<file path="config.mk">
export PLATFORM = asap7
export DESIGN_NAME = instr_fetch_unit
export DESIGN_NICKNAME = d
export VERILOG_FILES = /design/src/rtl/instr_fetch_unit.sv
export SDC_FILE = /design/constraint.sdc
export NUM_CORES = 1
export LEC_CHECK = 0
export BUFFER_PORTS_ARGS = -buffer_cell BUFx3_ASAP7_75t_R
export CAP_MARGIN = 5
export CELL_PAD_IN_SITES_DETAIL_PLACEMENT = 1
export CELL_PAD_IN_SITES_GLOBAL_PLACEMENT = 1
export CORE_MARGIN = 3
export CORE_UTILIZATION = 36
export CORNER = TC
export DETAILED_ROUTE_END_ITERATION = 8
export GPL_ROUTABILITY_DRIVEN = 0
export PLACE_DENSITY_LB_ADDON = 0.1
export SKIP_LAST_GASP = 1
export SLEW_MARGIN = 20
export SYNTH_ARGS = -nofsm -noshare
export SYNTH_HDL_FRONTEND = slang
export SYNTH_SLANG_ARGS = --single-unit
</file>
<file path="constraint.sdc">
# times in ps, capacitances in fF
create_clock -name clk -period 318 [get_ports clk]
set_clock_uncertainty 20 [all_clocks]
set_input_delay 47.7 -clock clk [delete_from_list [all_inputs] [get_ports clk]]
set_output_delay 47.7 -clock clk [all_outputs]
set_load 0.5 [all_outputs]
</file>
<file path="src/rtl/instr_fetch_unit.sv">
// RV32I fetch stage: owns the PC, keeps one request outstanding to instruction memory and
// registers the returned word into a single-entry output slot that decode drains.
module instr_fetch_unit #(
  parameter int              XLEN      = 32,
  parameter logic [XLEN-1:0] RESET_PC  = '0,
  parameter logic [31:0]     NOP_INSTR = 32'h0000_0013
) (
  input  logic            clk,
  input  logic            rst_n,
  output logic            imem_req,
  output logic [XLEN-1:0] imem_addr,
  input  logic            imem_ready,
  input  logic            imem_rvalid,
  input  logic [31:0]     imem_rdata,
  input  logic            redirect_valid,
  input  logic [XLEN-1:0] redirect_pc,
  input  logic            id_stall,
  output logic            if_valid,
  output logic [31:0]     if_instr,
  output logic [6:0]      if_opcode,
  output logic [XLEN-1:0] if_pc,
  output logic [XLEN-1:0] if_pc_plus4,
  output logic            misalign_err
);

  typedef enum logic [1:0] {IDLE, REQ, WAIT} state_t;

  state_t          state, state_next;
  logic [XLEN-1:0] pc;
  logic            kill;
  logic [31:0]     instr_q;
  logic            hs;
  logic            consume;

  assign hs          = imem_req && imem_ready;
  assign consume     = if_valid && !id_stall;
  assign imem_addr   = pc;
  assign if_instr    = if_valid ? instr_q : NOP_INSTR;
  assign if_opcode   = if_instr[6:0];
  assign if_pc_plus4 = if_pc + XLEN'(4);

  // A redirect never changes the state sequence; it only retargets pc and marks
  // an in-flight request for dropping via kill.
  always_comb begin
    state_next = state;
    imem_req   = 1'b0;
    case (state)
      IDLE: state_next = REQ;
      REQ: begin
        imem_req = !if_valid || !id_stall;
        if (imem_req && imem_ready) state_next = WAIT;
      end
      WAIT: if (imem_rvalid) state_next = REQ;
      default: state_next = IDLE;
    endcase
  end

  always_ff @(posedge clk) begin
    if (!rst_n) state <= IDLE;
    else        state <= state_next;
  end

  always_ff @(posedge clk) begin
    if (!rst_n) begin
      pc           <= RESET_PC;
      kill         <= 1'b0;
      if_valid     <= 1'b0;
      if_pc        <= RESET_PC;
      instr_q      <= NOP_INSTR;
      misalign_err <= 1'b0;
    end else begin
      misalign_err <= 1'b0;
      if (consume) if_valid <= 1'b0;
      if (redirect_valid) begin
        pc           <= {redirect_pc[XLEN-1:2], 2'b00};
        misalign_err <= |redirect_pc[1:0];
        if_valid     <= 1'b0;
        if (state == REQ && hs) kill <= 1'b1;
        else if (state == WAIT) kill <= !imem_rvalid;  // same-cycle response is dropped outright
      end else if (state == WAIT && imem_rvalid) begin
        if (kill) begin
          kill <= 1'b0;
        end else begin
          instr_q  <= imem_rdata;
          if_pc    <= pc;
          if_valid <= 1'b1;
          pc       <= pc + XLEN'(4);
        end
      end
    end
  end

endmodule

</file>
==> results by group, run 1 <==
Floorplan
  • Area of the die: 439.0 um^2
  • Initial Util: a little under two fifths
  • Die extent in x: 20.95 um
  • Die height: 20.95 um
  • Core area: 217.3 um^2
  • I/O pins: approximately 210
  • Row cnt: 54

Run
  • Max_cap viols: 0

Logic synthesis
  • Register bit count reported by yosys: 97
  • Post-synth top area cell: DFFHQNx1
  • Post-synthesis cell count: 663
  • Top post-synthesis cells by area: DFFHQNx1 35%, OA211x2 9.4%, NAND2x1 7.7%
  • Top cell type's share of synthesized area: about a third
  • Netlist Area Pre-Place: 80.50 um^2
  • Mean Syn Cell Area: 0.1214 um^2
  • Seq/Total Area, Yosys: between 30% and 40%
  • Distinct cells, synth: 33
  • Yosys warns: 1

Route
  • Post-route DRC: 0
  • Initial DRC Count: 201
  • Vias per cell: 6.708
  • WL per Instance: 2.634 um
  • Antenna viol nets, final: 0
  • Via count of the routed design: 7318
  • DRT Pass-1 Iters: 4
  • Final WL: between 2000 and 3000 um

STA
  • Hold Vio Cnt, Final: 0
  • Final setup margin: -103.5 ps
  • Final setup violation count: 27
  • Hold WS: 4.152 ps
  • RSZ-0062 raised after global routing: true
  • Max Slew Vio Count: 0
  • Tcrit/Tclk final: 132.5%
  • Fin crit period: 421.5 ps
  • Setup TNS: -2029 ps
  • Slew margin rel.: about two thirds
  • Slew at the pin with the worst max-slew slack: around 110 ps
  • Fmax: 2373 MHz

Worst setup path
  • CP peak stage delay: 58 ps
  • Kind of critical path: reg -> out
  • Worst-path fanout max: 5
  • Critical-path top delay cell: DFFHQNx1
  • Depth of the worst register-to-register path: 5
  • Critical R2R Launch: imem_addr[10]
  • Critical Path Start Type: flip-flop
  • Critical Path RT: 250 ps
  • Worst Setup End Kind: output pin
  • Crit path buf inv count: 1
  • Arrival time worst endpoint: about 350 ps
  • Worst path cell trace: OR5x1 > OR3x2 > OR3x1 > OR4x1 > XNOR2x1 > BUFx3
  • R2R setup slack: 9 ps
  • FF-to-FF End: imem_addr[22]
  • Crit-path leading delay family: simple AND/OR/NAND/NOR gates

Layout
  • P&R area growth vs syn: 39.88%
  • Final Non-Filler Cells: ~1100
  • Post-layout util: 51.82%
  • Share of cells above drive strength 1: 54.12%
  • # diodes: 0
  • # fillers: between 1500 and 2000
  • Nets: 1049

Placement
  • Dpl hpwl: 2329 um
  • Dpl cells: 996
  • Port bufs: between 200 and 250

GRT
  • Largest net degree at the start of global routing: 59
  • Vias in the first global route: 7104
  • Gr ovfl total: 0
  • First-pass GRT wire length: 4159 um
  • All-Layer GR Usage: 7.578%

Clock tree
  • Clock root cell: BUFx4
  • Worst-path clk slew: 30 ps
  • Clock latency on the worst-skew pair: 67 ps
  • CTS tree: done
  • CTS Buffer Depth: 2
  • Clock Sink Count: 97
  • CTS Buf Count: 9
  • H-tree depth: 3

Pwr
  • Peak supply drop: between 2000 and 2500 uV
  • Leakage: 0.1270 uW
  • Cell area power density: 6598 nW/um^2

Run status
  • Status: complete, but fails checks
  • Failing checks: negative setup slack

Worst hold path
  • Worst hold path type: in -> reg
  • Worst Hold End: misalign_err
  • Critical hold path startpoint: redirect_pc[1]
  • Cell depth of the worst min-delay path: 3
==> Yosys cell counts (all sizes together) <==
cell,number
INV,74
AND2,27
NAND3,1
AO21,12
AOI21,2
NAND2,71
AND3,22
AO221,7
OR5,11
DFFHQN,97
OR4,22
OR3,46
OAI22,1
TIELO,1
OAI21,9
OA21,15
NOR3,1
AND5,8
AO32,6
OA211,65
XOR2,1
BUF,58
XNOR2,30
NOR2,49
OR2,18
AND4,5
AO22,4
==> metal layers <==
metal	wire length, um	up-vias	global-route usage [%]	part of all wire, %
M7	0	-	0	0
M6	3	0	0	0.10
M5	205	2	3.267	7.1
M4	306	132	3.566	11
M3	1292	403	14.54	45
M2	1065	3902	15.67	37
M1	-	2879	-	-
==> power by group <==
group          switching, uW  leakage (uW)  internal (uW)  total, uW
Sequential              10.2        0.0215            373        383
Combinational           56.3         0.103           76.6        133
Clock                    120       0.00238            106        227
==> state kept, by name, indices dropped and copies added (netlist names) <==
signal	count
instr_q	32
misalign_err	1
kill	1
if_valid	1
if_pc	30
imem_addr	30
state	2
==> layout by cell type, fill, tap and decap left out, drive strengths merged, types with 12 or more instances in the layout <==
master	count
NOR2	49
AO21	12
XNOR2	30
OR2	18
DFFHQN	97
AND3	22
OA21	15
AND2	27
NAND2	71
OR3	46
OR4	22
OA211	65
BUF	372
INV	75
==> through the flow <==
stage	worst slack (ps)	area, um^2	total power (uW)
floorplan	-17.13	80.71	461.9
global placement	-23.05	104.1	515.5
detailed placement	-26.63	104.1	517.2
CTS	-104.1	111.3	746.1
global route	-113.6	112.6	764.3
finish	-103.5	112.6	742.9
==> worst reg2reg max path, stage by stage, from the launching register on <==
cell and delay [ps]:
DFFHQNx1 71, OR5x1 54, OR3x2 50, OR5x1 56, XNOR2x1 24, OA211x2 31
==> final cells by class <==
| class | instances | area (um^2) | share of cell area, % |
|---|---|---|---|
| Tap cell | 108 | 3.149 | 2.797 |
| Timing Repair Buffer | 358 | 31.08 | 27.61 |
| Tie cell | 6 | 0.2624 | 0.2331 |
| Multi-Input combinational cell | 433 | 44.69 | 39.69 |
| Sequential cell | 97 | 28.29 | 25.12 |
| Clock inverter | 1 | 0.07290 | 0.06474 |
| Clock buffer | 14 | 1.779 | 1.580 |
| Inverter | 74 | 3.281 | 2.913 |
==> worst max path at each step <==
stage	from	slack, ps	cells after the start	to
after floorplan	if_pc[8]	-17	5	if_pc_plus4[26]
after global placement	if_pc[9]	-23	7	if_pc_plus4[18]
after detailed placement	if_pc[9]	-27	7	if_pc_plus4[18]
after CTS	if_pc[9]	-104	7	if_pc_plus4[18]
after global routing	if_pc[6]	-114	6	if_pc_plus4[26]
final	if_pc[6]	-103	6	if_pc_plus4[26]
==> cell families after synthesis <==
kind of cell,count (synthesis),synth area share [%]
other cells,1,0.05434
buf+inv,132,9.437
flops,97,35.14
compound gates,121,17.21
xor+xnor,31,6.231
simple gates,281,31.93
==> timing repair <==
action | 4_1_cts | 5_1_grt
hold buffers | 64 | 4
setup buffers | 6 | 9
cloned | 0 | 0
gates resized for setup | 5 | 11
pin swaps | 11 | 12
endpoints found under the setup margin | 45 | 44
endpoints found under the hold margin | 57 | 4
(Power assumes the default switching activity.)
==> run 2: changes to the inputs <==
Settings changed: CORE_UTILIZATION 36 to 39.
Clock period 318 ps to 430 ps, I/O delays scaled along.
==> run 2 against run 1 <==
The run still ends with negative setup slack unresolved; critical path depth stayed put; worst setup slack better by 97 ps; combinational power is 41% lower; die area is 5.5% lower; utilization is 0.38 points lower; first-iteration DRC count is 1.0% lower; final cell count is 10% lower; largest cell class unchanged.
==> results by group, run 2 (synthesis results as in run 1) <==
Run status
  • Status: complete, but fails checks (unchanged)
  • Failing checks: negative setup slack (unchanged)

Placement
  • Dpl hpwl: 2136 um (was 2329 um)
  • Dpl cells: 928 (was 996)
  • Pre-CTS WS: 37.77 ps (was -26.63 ps)
  • Post-DP Area: 98.36 um^2 (was 104.1 um^2)
  • Port bufs: 201 (unchanged)

Worst setup path
  • Worst-path fanout max: 7 (was 5)
  • Crit path depth: 6 (unchanged)
  • R2R setup slack: 74 ps (was 9 ps)
  • Crit path buf inv count: 1 (unchanged)
  • Critical Path Start Type: flip-flop (unchanged)
  • Crit-path leading delay family: simple AND/OR/NAND/NOR gates (unchanged)
  • Critical Path End: if_pc_plus4[26] (unchanged)
  • Arrival time worst endpoint: 352 ps (was 354 ps)
  • CP peak stage delay: 57 ps (was 58 ps)
  • Worst path cell trace: OR5x1 > OR3x2 > OR3x1 > OR4x1 > XNOR2x1 > BUFx3 (unchanged)
  • Critical-path top delay cell: DFFHQNx1 (unchanged)
  • Kind of critical path: reg -> out (unchanged)
  • FF-to-FF End: instr_q[8] (was imem_addr[22])
  • Critical Path RT: 346 ps (was 250 ps)
  • Worst Setup End Kind: output pin (unchanged)
  • Critical R2R Launch: state[1] (was imem_addr[10])
  • Depth of the worst register-to-register path: 6 (was 5)
  • Critical Path Start: if_pc[5] (was if_pc[6])

STA
  • Hold Vio Cnt, Final: 0 (unchanged)
  • Fin crit period: approximately 440 ps
  • Final setup margin: -6.482 ps (was -103.5 ps)
  • Max Slew Vio Count: 0 (unchanged)
  • Tcrit/Tclk final: 101.5%
  • Fmax: 2291 MHz
  • Slew at the pin with the worst max-slew slack: 178.1 ps (was 110.6 ps)
  • Setup TNS: -12.09 ps (was -2029 ps)
  • RSZ-0062 raised after global routing: true (unchanged)
  • Final setup violation count: 4 (was 27)
  • Slew margin rel.: 44.33% (was 65.45%)

Clock tree
  • Clock latency on the worst-skew pair: 66 ps (was 67 ps)
  • Worst-path clk slew: 28 ps (was 30 ps)
  • CTS Buffer Depth: 2 (unchanged)
  • Clock root cell: BUFx4 (unchanged)
  • H-tree depth: 3 (unchanged)
  • CTS tree: done (unchanged)
  • CTS Buf Count: 9 (unchanged)
  • Clock Sink Count: 97 (unchanged)
  • Post_cts resized: 0 (was 5)

Floorplan
  • Die height: 20.37 um (was 20.95 um)
  • Core area: 200.9 um^2 (was 217.3 um^2)
  • Row cnt: 52 (was 54)
  • Initial Util: 40.07% (was 37.04%)
  • Die extent in x: 20.37 um (was 20.95 um)
  • I/O pins: 208 (unchanged)
  • Area of the die: 414.8 um^2 (was 439.0 um^2)

Layout
  • Post-route cell area: 103.3 um^2 (was 112.6 um^2)
  • P&R area growth vs syn: 28.38% (was 39.88%)
  • Commonest non-fill, non-tap cell in the layout: BUFx3 (unchanged)
  • Nets: 943 (was 1049)
  • Largest Register: instr_q (unchanged)
  • Max FFs per register: 32 (unchanged)
  • # diodes: 0 (unchanged)
  • Share of cells above drive strength 1: 48.35% (was 54.12%)
  • Final Non-Filler Cells: 981 (was 1091)
  • Most frequent cells in the layout: 238 x BUFx3, 97 x DFFHQNx1, 73 x INVx1, 71 x NAND2x1, 65 x OA211x2 (was 277 x BUFx3, 97 x DFFHQNx1, 71 x INVx1, 71 x NAND2x1, 71 x BUFx2)

Route
  • Initial DRC Count: 199 (was 201)
  • Vias per cell: 7.014 (was 6.708)
  • Via count of the routed design: 6881 (was 7318)
  • Final WL: 2713 um (was 2874 um)
  • Antenna viol nets, final: 0 (unchanged)
  • Post-route DRC: 0 (unchanged)
  • DRT Pass-1 Iters: 4 (unchanged)
  • WL per Instance: 2.766 um (was 2.634 um)

Pwr
  • Cell area power density: 5135 nW/um^2 (was 6598 nW/um^2)
  • Peak supply drop: 1647 uV (was 2197 uV)
  • Power, Total: 530.7 uW (was 742.9 uW)
  • Leakage: 0.1121 uW (was 0.1270 uW)

GRT
  • Gr ovfl total: 0 (unchanged)
  • Vias in the first global route: 6499 (was 7104)
  • Largest net degree at the start of global routing: 111 (was 59)
  • All-Layer GR Usage: 7.522% (was 7.578%)
  • First-pass GRT wire length: 3885 um (was 4159 um)

Worst hold path
  • Worst hold path type: in -> reg (unchanged)

Run
  • Max_cap viols: 0 (unchanged)
## run 2: worst reg2reg max path, delay by kind of cell, from the launching register on
family          cells  stage delay [ps]
compound gates      1               29
buf+inv             2               70
simple gates        3              151
flops               1               73
## run 2: stage by stage
step           hold WS [ps]  utilization (%)
2_1_floorplan         48.27                -
3_3_place_gp          49.85            48.96
3_5_place_dp          50.36            48.96
4_1_cts               2.287            50.76
5_1_grt              0.1771            51.44
6_report              5.546            51.44
## run 2: per-layer routing
metal	wire, um	up-vias	GRT usage (%)	part of all wire (%)
M7	0	-	0	0
M4	314	131	4.048	12
M1	-	2667	-	-
M3	1232	399	14.43	45
M6	0	0	0	0
M5	185	0	3.442	6.8
M2	980	3684	14.93	36
## run 2: where the power goes
part | internal [uW] | leakage (uW) | switching (uW) | total, uW
logic | 44.9 | 0.0883 | 33.9 | 78.9
registers | 276 | 0.0215 | 11.0 | 287
clock network | 74.9 | 0.00228 | 89.8 | 165
## run 2: final cells by class
type,count,area (um^2)
Fill cell,1471,97.57
Multi-Input combinational cell,433,44.57
Sequential cell,97,28.29
Timing Repair Buffer,252,22.13
Inverter,74,3.251
Tap cell,104,3.033
Clock buffer,14,1.735
Tie cell,6,0.2624
Clock inverter,1,0.07290
## run 2: timing repair
action,CTS,global route
endpoints found under the setup margin,11,12
endpoints found under the hold margin,1,8
hold buffers,1,9
pin swaps,8,11
setup buffers,20,9
gates cloned,0,0
## run 2: worst min path at each step
stage / start / end / depth (start not counted)
floorplan: instr_q[0] / instr_q[0] / 2
finish: imem_rdata[28] / instr_q[28] / 2
global route: imem_rdata[6] / instr_q[6] / 2
global placement: instr_q[1] / instr_q[1] / 2
CTS: imem_rdata[26] / instr_q[26] / 2
detailed placement: instr_q[1] / instr_q[1] / 2
==> run 3: changes to the inputs <==
Settings changed: CAP_MARGIN 5 to default, REMOVE_ABC_BUFFERS from default to 1.
==> run 3 against run 2 <==
The run still ends with negative setup slack unresolved; global-route usage is 0.11 points lower; critical path depth did not move; combinational power increased by 2%; die area did not move; maximum frequency shrank 3.4%; count of clock-buffer cells in the layout unchanged; utilization rose by 0.81 points; largest cell class unchanged; sequential power about the same; routed wire length is 1.8% lower.
==> results by group, run 3 (synthesis results as in run 1) <==
Route
  • Vias per cell: 6.956 (was 7.014)
  • WL per Instance: 2.683 um (was 2.766 um)
  • Via count of the routed design: 6907 (was 6881)
  • Final WL: 2664 um (was 2713 um)
  • Post-route DRC: 0 (unchanged)
  • Antenna viol nets, final: 0 (unchanged)
  • DRT Pass-1 Iters: 4 (unchanged)
  • Initial DRC Count: 211 (was 199)

Layout
  • Share of cells above drive strength 1: 49.04% (was 48.35%)
  • Max FFs per register: 32 (unchanged)
  • Largest Register: instr_q (unchanged)
  • # diodes: 0 (unchanged)
  • Post-layout util: 52.24% (was 51.44%)
  • P&R area growth vs syn: 30.39% (was 28.38%)
  • # fillers: 1474 (was 1471)
  • Most frequent cells in the layout: 229 x BUFx3, 97 x DFFHQNx1, 73 x INVx1, 71 x NAND2x1, 65 x OA211x2 (was 238 x BUFx3, 97 x DFFHQNx1, 73 x INVx1, 71 x NAND2x1, 65 x OA211x2)
  • Nets: 954 (was 943)
  • Commonest non-fill, non-tap cell in the layout: BUFx3 (unchanged)

Floorplan
  • Die extent in x: 20.37 um (unchanged)
  • Initial Util: 40.07% (unchanged)
  • Core area: 200.9 um^2 (unchanged)
  • Area of the die: 414.8 um^2 (unchanged)
  • I/O pins: 208 (unchanged)
  • Die height: 20.37 um (unchanged)
  • Row cnt: 52 (unchanged)

STA
  • Max Slew Vio Count: 0 (unchanged)
  • Setup TNS: -113.6 ps (was -12.09 ps)
  • RSZ-0062 raised after global routing: true (unchanged)
  • Fin crit period: 451.6 ps (was 436.5 ps)
  • Hold WS: 4.706 ps (was 5.546 ps)
  • Final setup violation count: 12 (was 4)
  • Slew at the pin with the worst max-slew slack: 158.2 ps (was 178.1 ps)
  • Hold Vio Cnt, Final: 0 (unchanged)
  • Tcrit/Tclk final: 105.0% (was 101.5%)
  • Final setup margin: -21.62 ps (was -6.482 ps)
  • Fmax: 2214 MHz (was 2291 MHz)
  • Slew margin rel.: 50.55% (was 44.33%)

Clock tree
  • H-tree depth: 3 (unchanged)
  • Worst-path clk slew: 31 ps (was 28 ps)
  • Clock root cell: BUFx4 (unchanged)
  • CTS tree: done (unchanged)
  • Clock latency on the worst-skew pair: 68 ps (was 66 ps)
  • CTS Buf Count: 9 (unchanged)
  • Clock Sink Count: 97 (unchanged)
  • CTS Buffer Depth: 2 (unchanged)

GRT
  • Gr ovfl total: 0 (unchanged)
  • Vias in the first global route: 6462 (was 6499)
  • First-pass GRT wire length: 3840 um (was 3885 um)
  • All-Layer GR Usage: 7.408% (was 7.522%)
  • Largest net degree at the start of global routing: 111 (unchanged)

Placement
  • Port bufs: 201 (unchanged)
  • Pre-CTS WS: 33.05 ps (was 37.77 ps)
  • Dpl hpwl: 2042 um (was 2136 um)

Pwr
  • Cell area power density: 5493 nW/um^2 (was 5135 nW/um^2)
  • Peak supply drop: 2349 uV (was 1647 uV)
  • Leakage: 0.1136 uW (was 0.1121 uW)

Run status
  • Failing checks: negative setup slack (unchanged)
  • Status: complete, but fails checks (unchanged)

Run
  • Max_cap viols: 0 (unchanged)

Worst hold path
  • Worst hold path type: in -> reg (unchanged)

Worst setup path
  • Critical Path RT: 346 ps (about the same)
  • Critical Path Start Type: flip-flop (unchanged)
  • Worst-path fanout max: 6 (was 7)
  • Arrival time worst endpoint: 367 ps (was 352 ps)
  • Kind of critical path: reg -> out (unchanged)
  • Worst Setup End Kind: output pin (unchanged)
## run 3: cell count changes in the layout (fill, tap and decap cells not counted), sizes merged
cell and change:
INV +1, BUF +11
## run 3: through the flow
stage	cell area, um^2	power, uW	std cells
global placement	98.15	373.0	923
finish	105.0	576.6	993
CTS	101.9	575.4	953
floorplan	76.37	333.8	610
global route	105.0	592.8	993
detailed placement	98.15	374.1	923
## run 3: cell type report
type	instances	area, um^2	area share [%]
tie	6	0.2624	0.2500
inverter	74	3.251	3.098
sequential	97	28.29	26.95
tap	104	3.033	2.889
timing repair buffer	263	23.02	21.93
clock inverter	2	0.2187	0.2084
clock buffer	14	2.318	2.209
multi-input combinational	433	44.57	42.46
## run 3: final timing paths
| kind | start | end | slack, ps | cells after the start |
|---|---|---|---|---|
| hold reg to reg | instr_q[0] | instr_q[0] | 50 | 2 |
| setup / recovery | if_pc[9] | if_pc_plus4[26] | -22 | 6 |
| hold / removal | imem_rdata[7] | instr_q[7] | 5 | 2 |
| setup reg to reg | state[1] | instr_q[0] | 66 | 6 |
## run 3: power by group
part	switching (uW)	internal, uW	total, uW
Clock	98.1	111	209
Combinational	33.5	47.1	80.7
Sequential	11.1	276	287
## run 3: routing by layer
layer | track usage, % | routed length [um]
M2 | 14.68 | 960
M6 | 0 | 0
M4 | 4.819 | 351
M7 | 0 | 0
M5 | 3.682 | 198
M3 | 13.40 | 1154
## run 3: worst max-delay path, cell delays in order, from the launching register on
cell and delay, ps:
DFFHQNx1 59, OR5x1 60, OR3x2 50, OR3x1 42, OR4x1 44, XNOR2x1 23
BUFx3 18
## run 3: timing repair
| item | in CTS | in global routing |
|---|---|---|
| hold buffers | 2 | 29 |
| pin swaps | 5 | 5 |
| hold endpoints to repair | 2 | 28 |
| endpoints found under the setup margin | 14 | 13 |
| resized for setup | 0 | 0 |
| setup buffers | 12 | 11 |
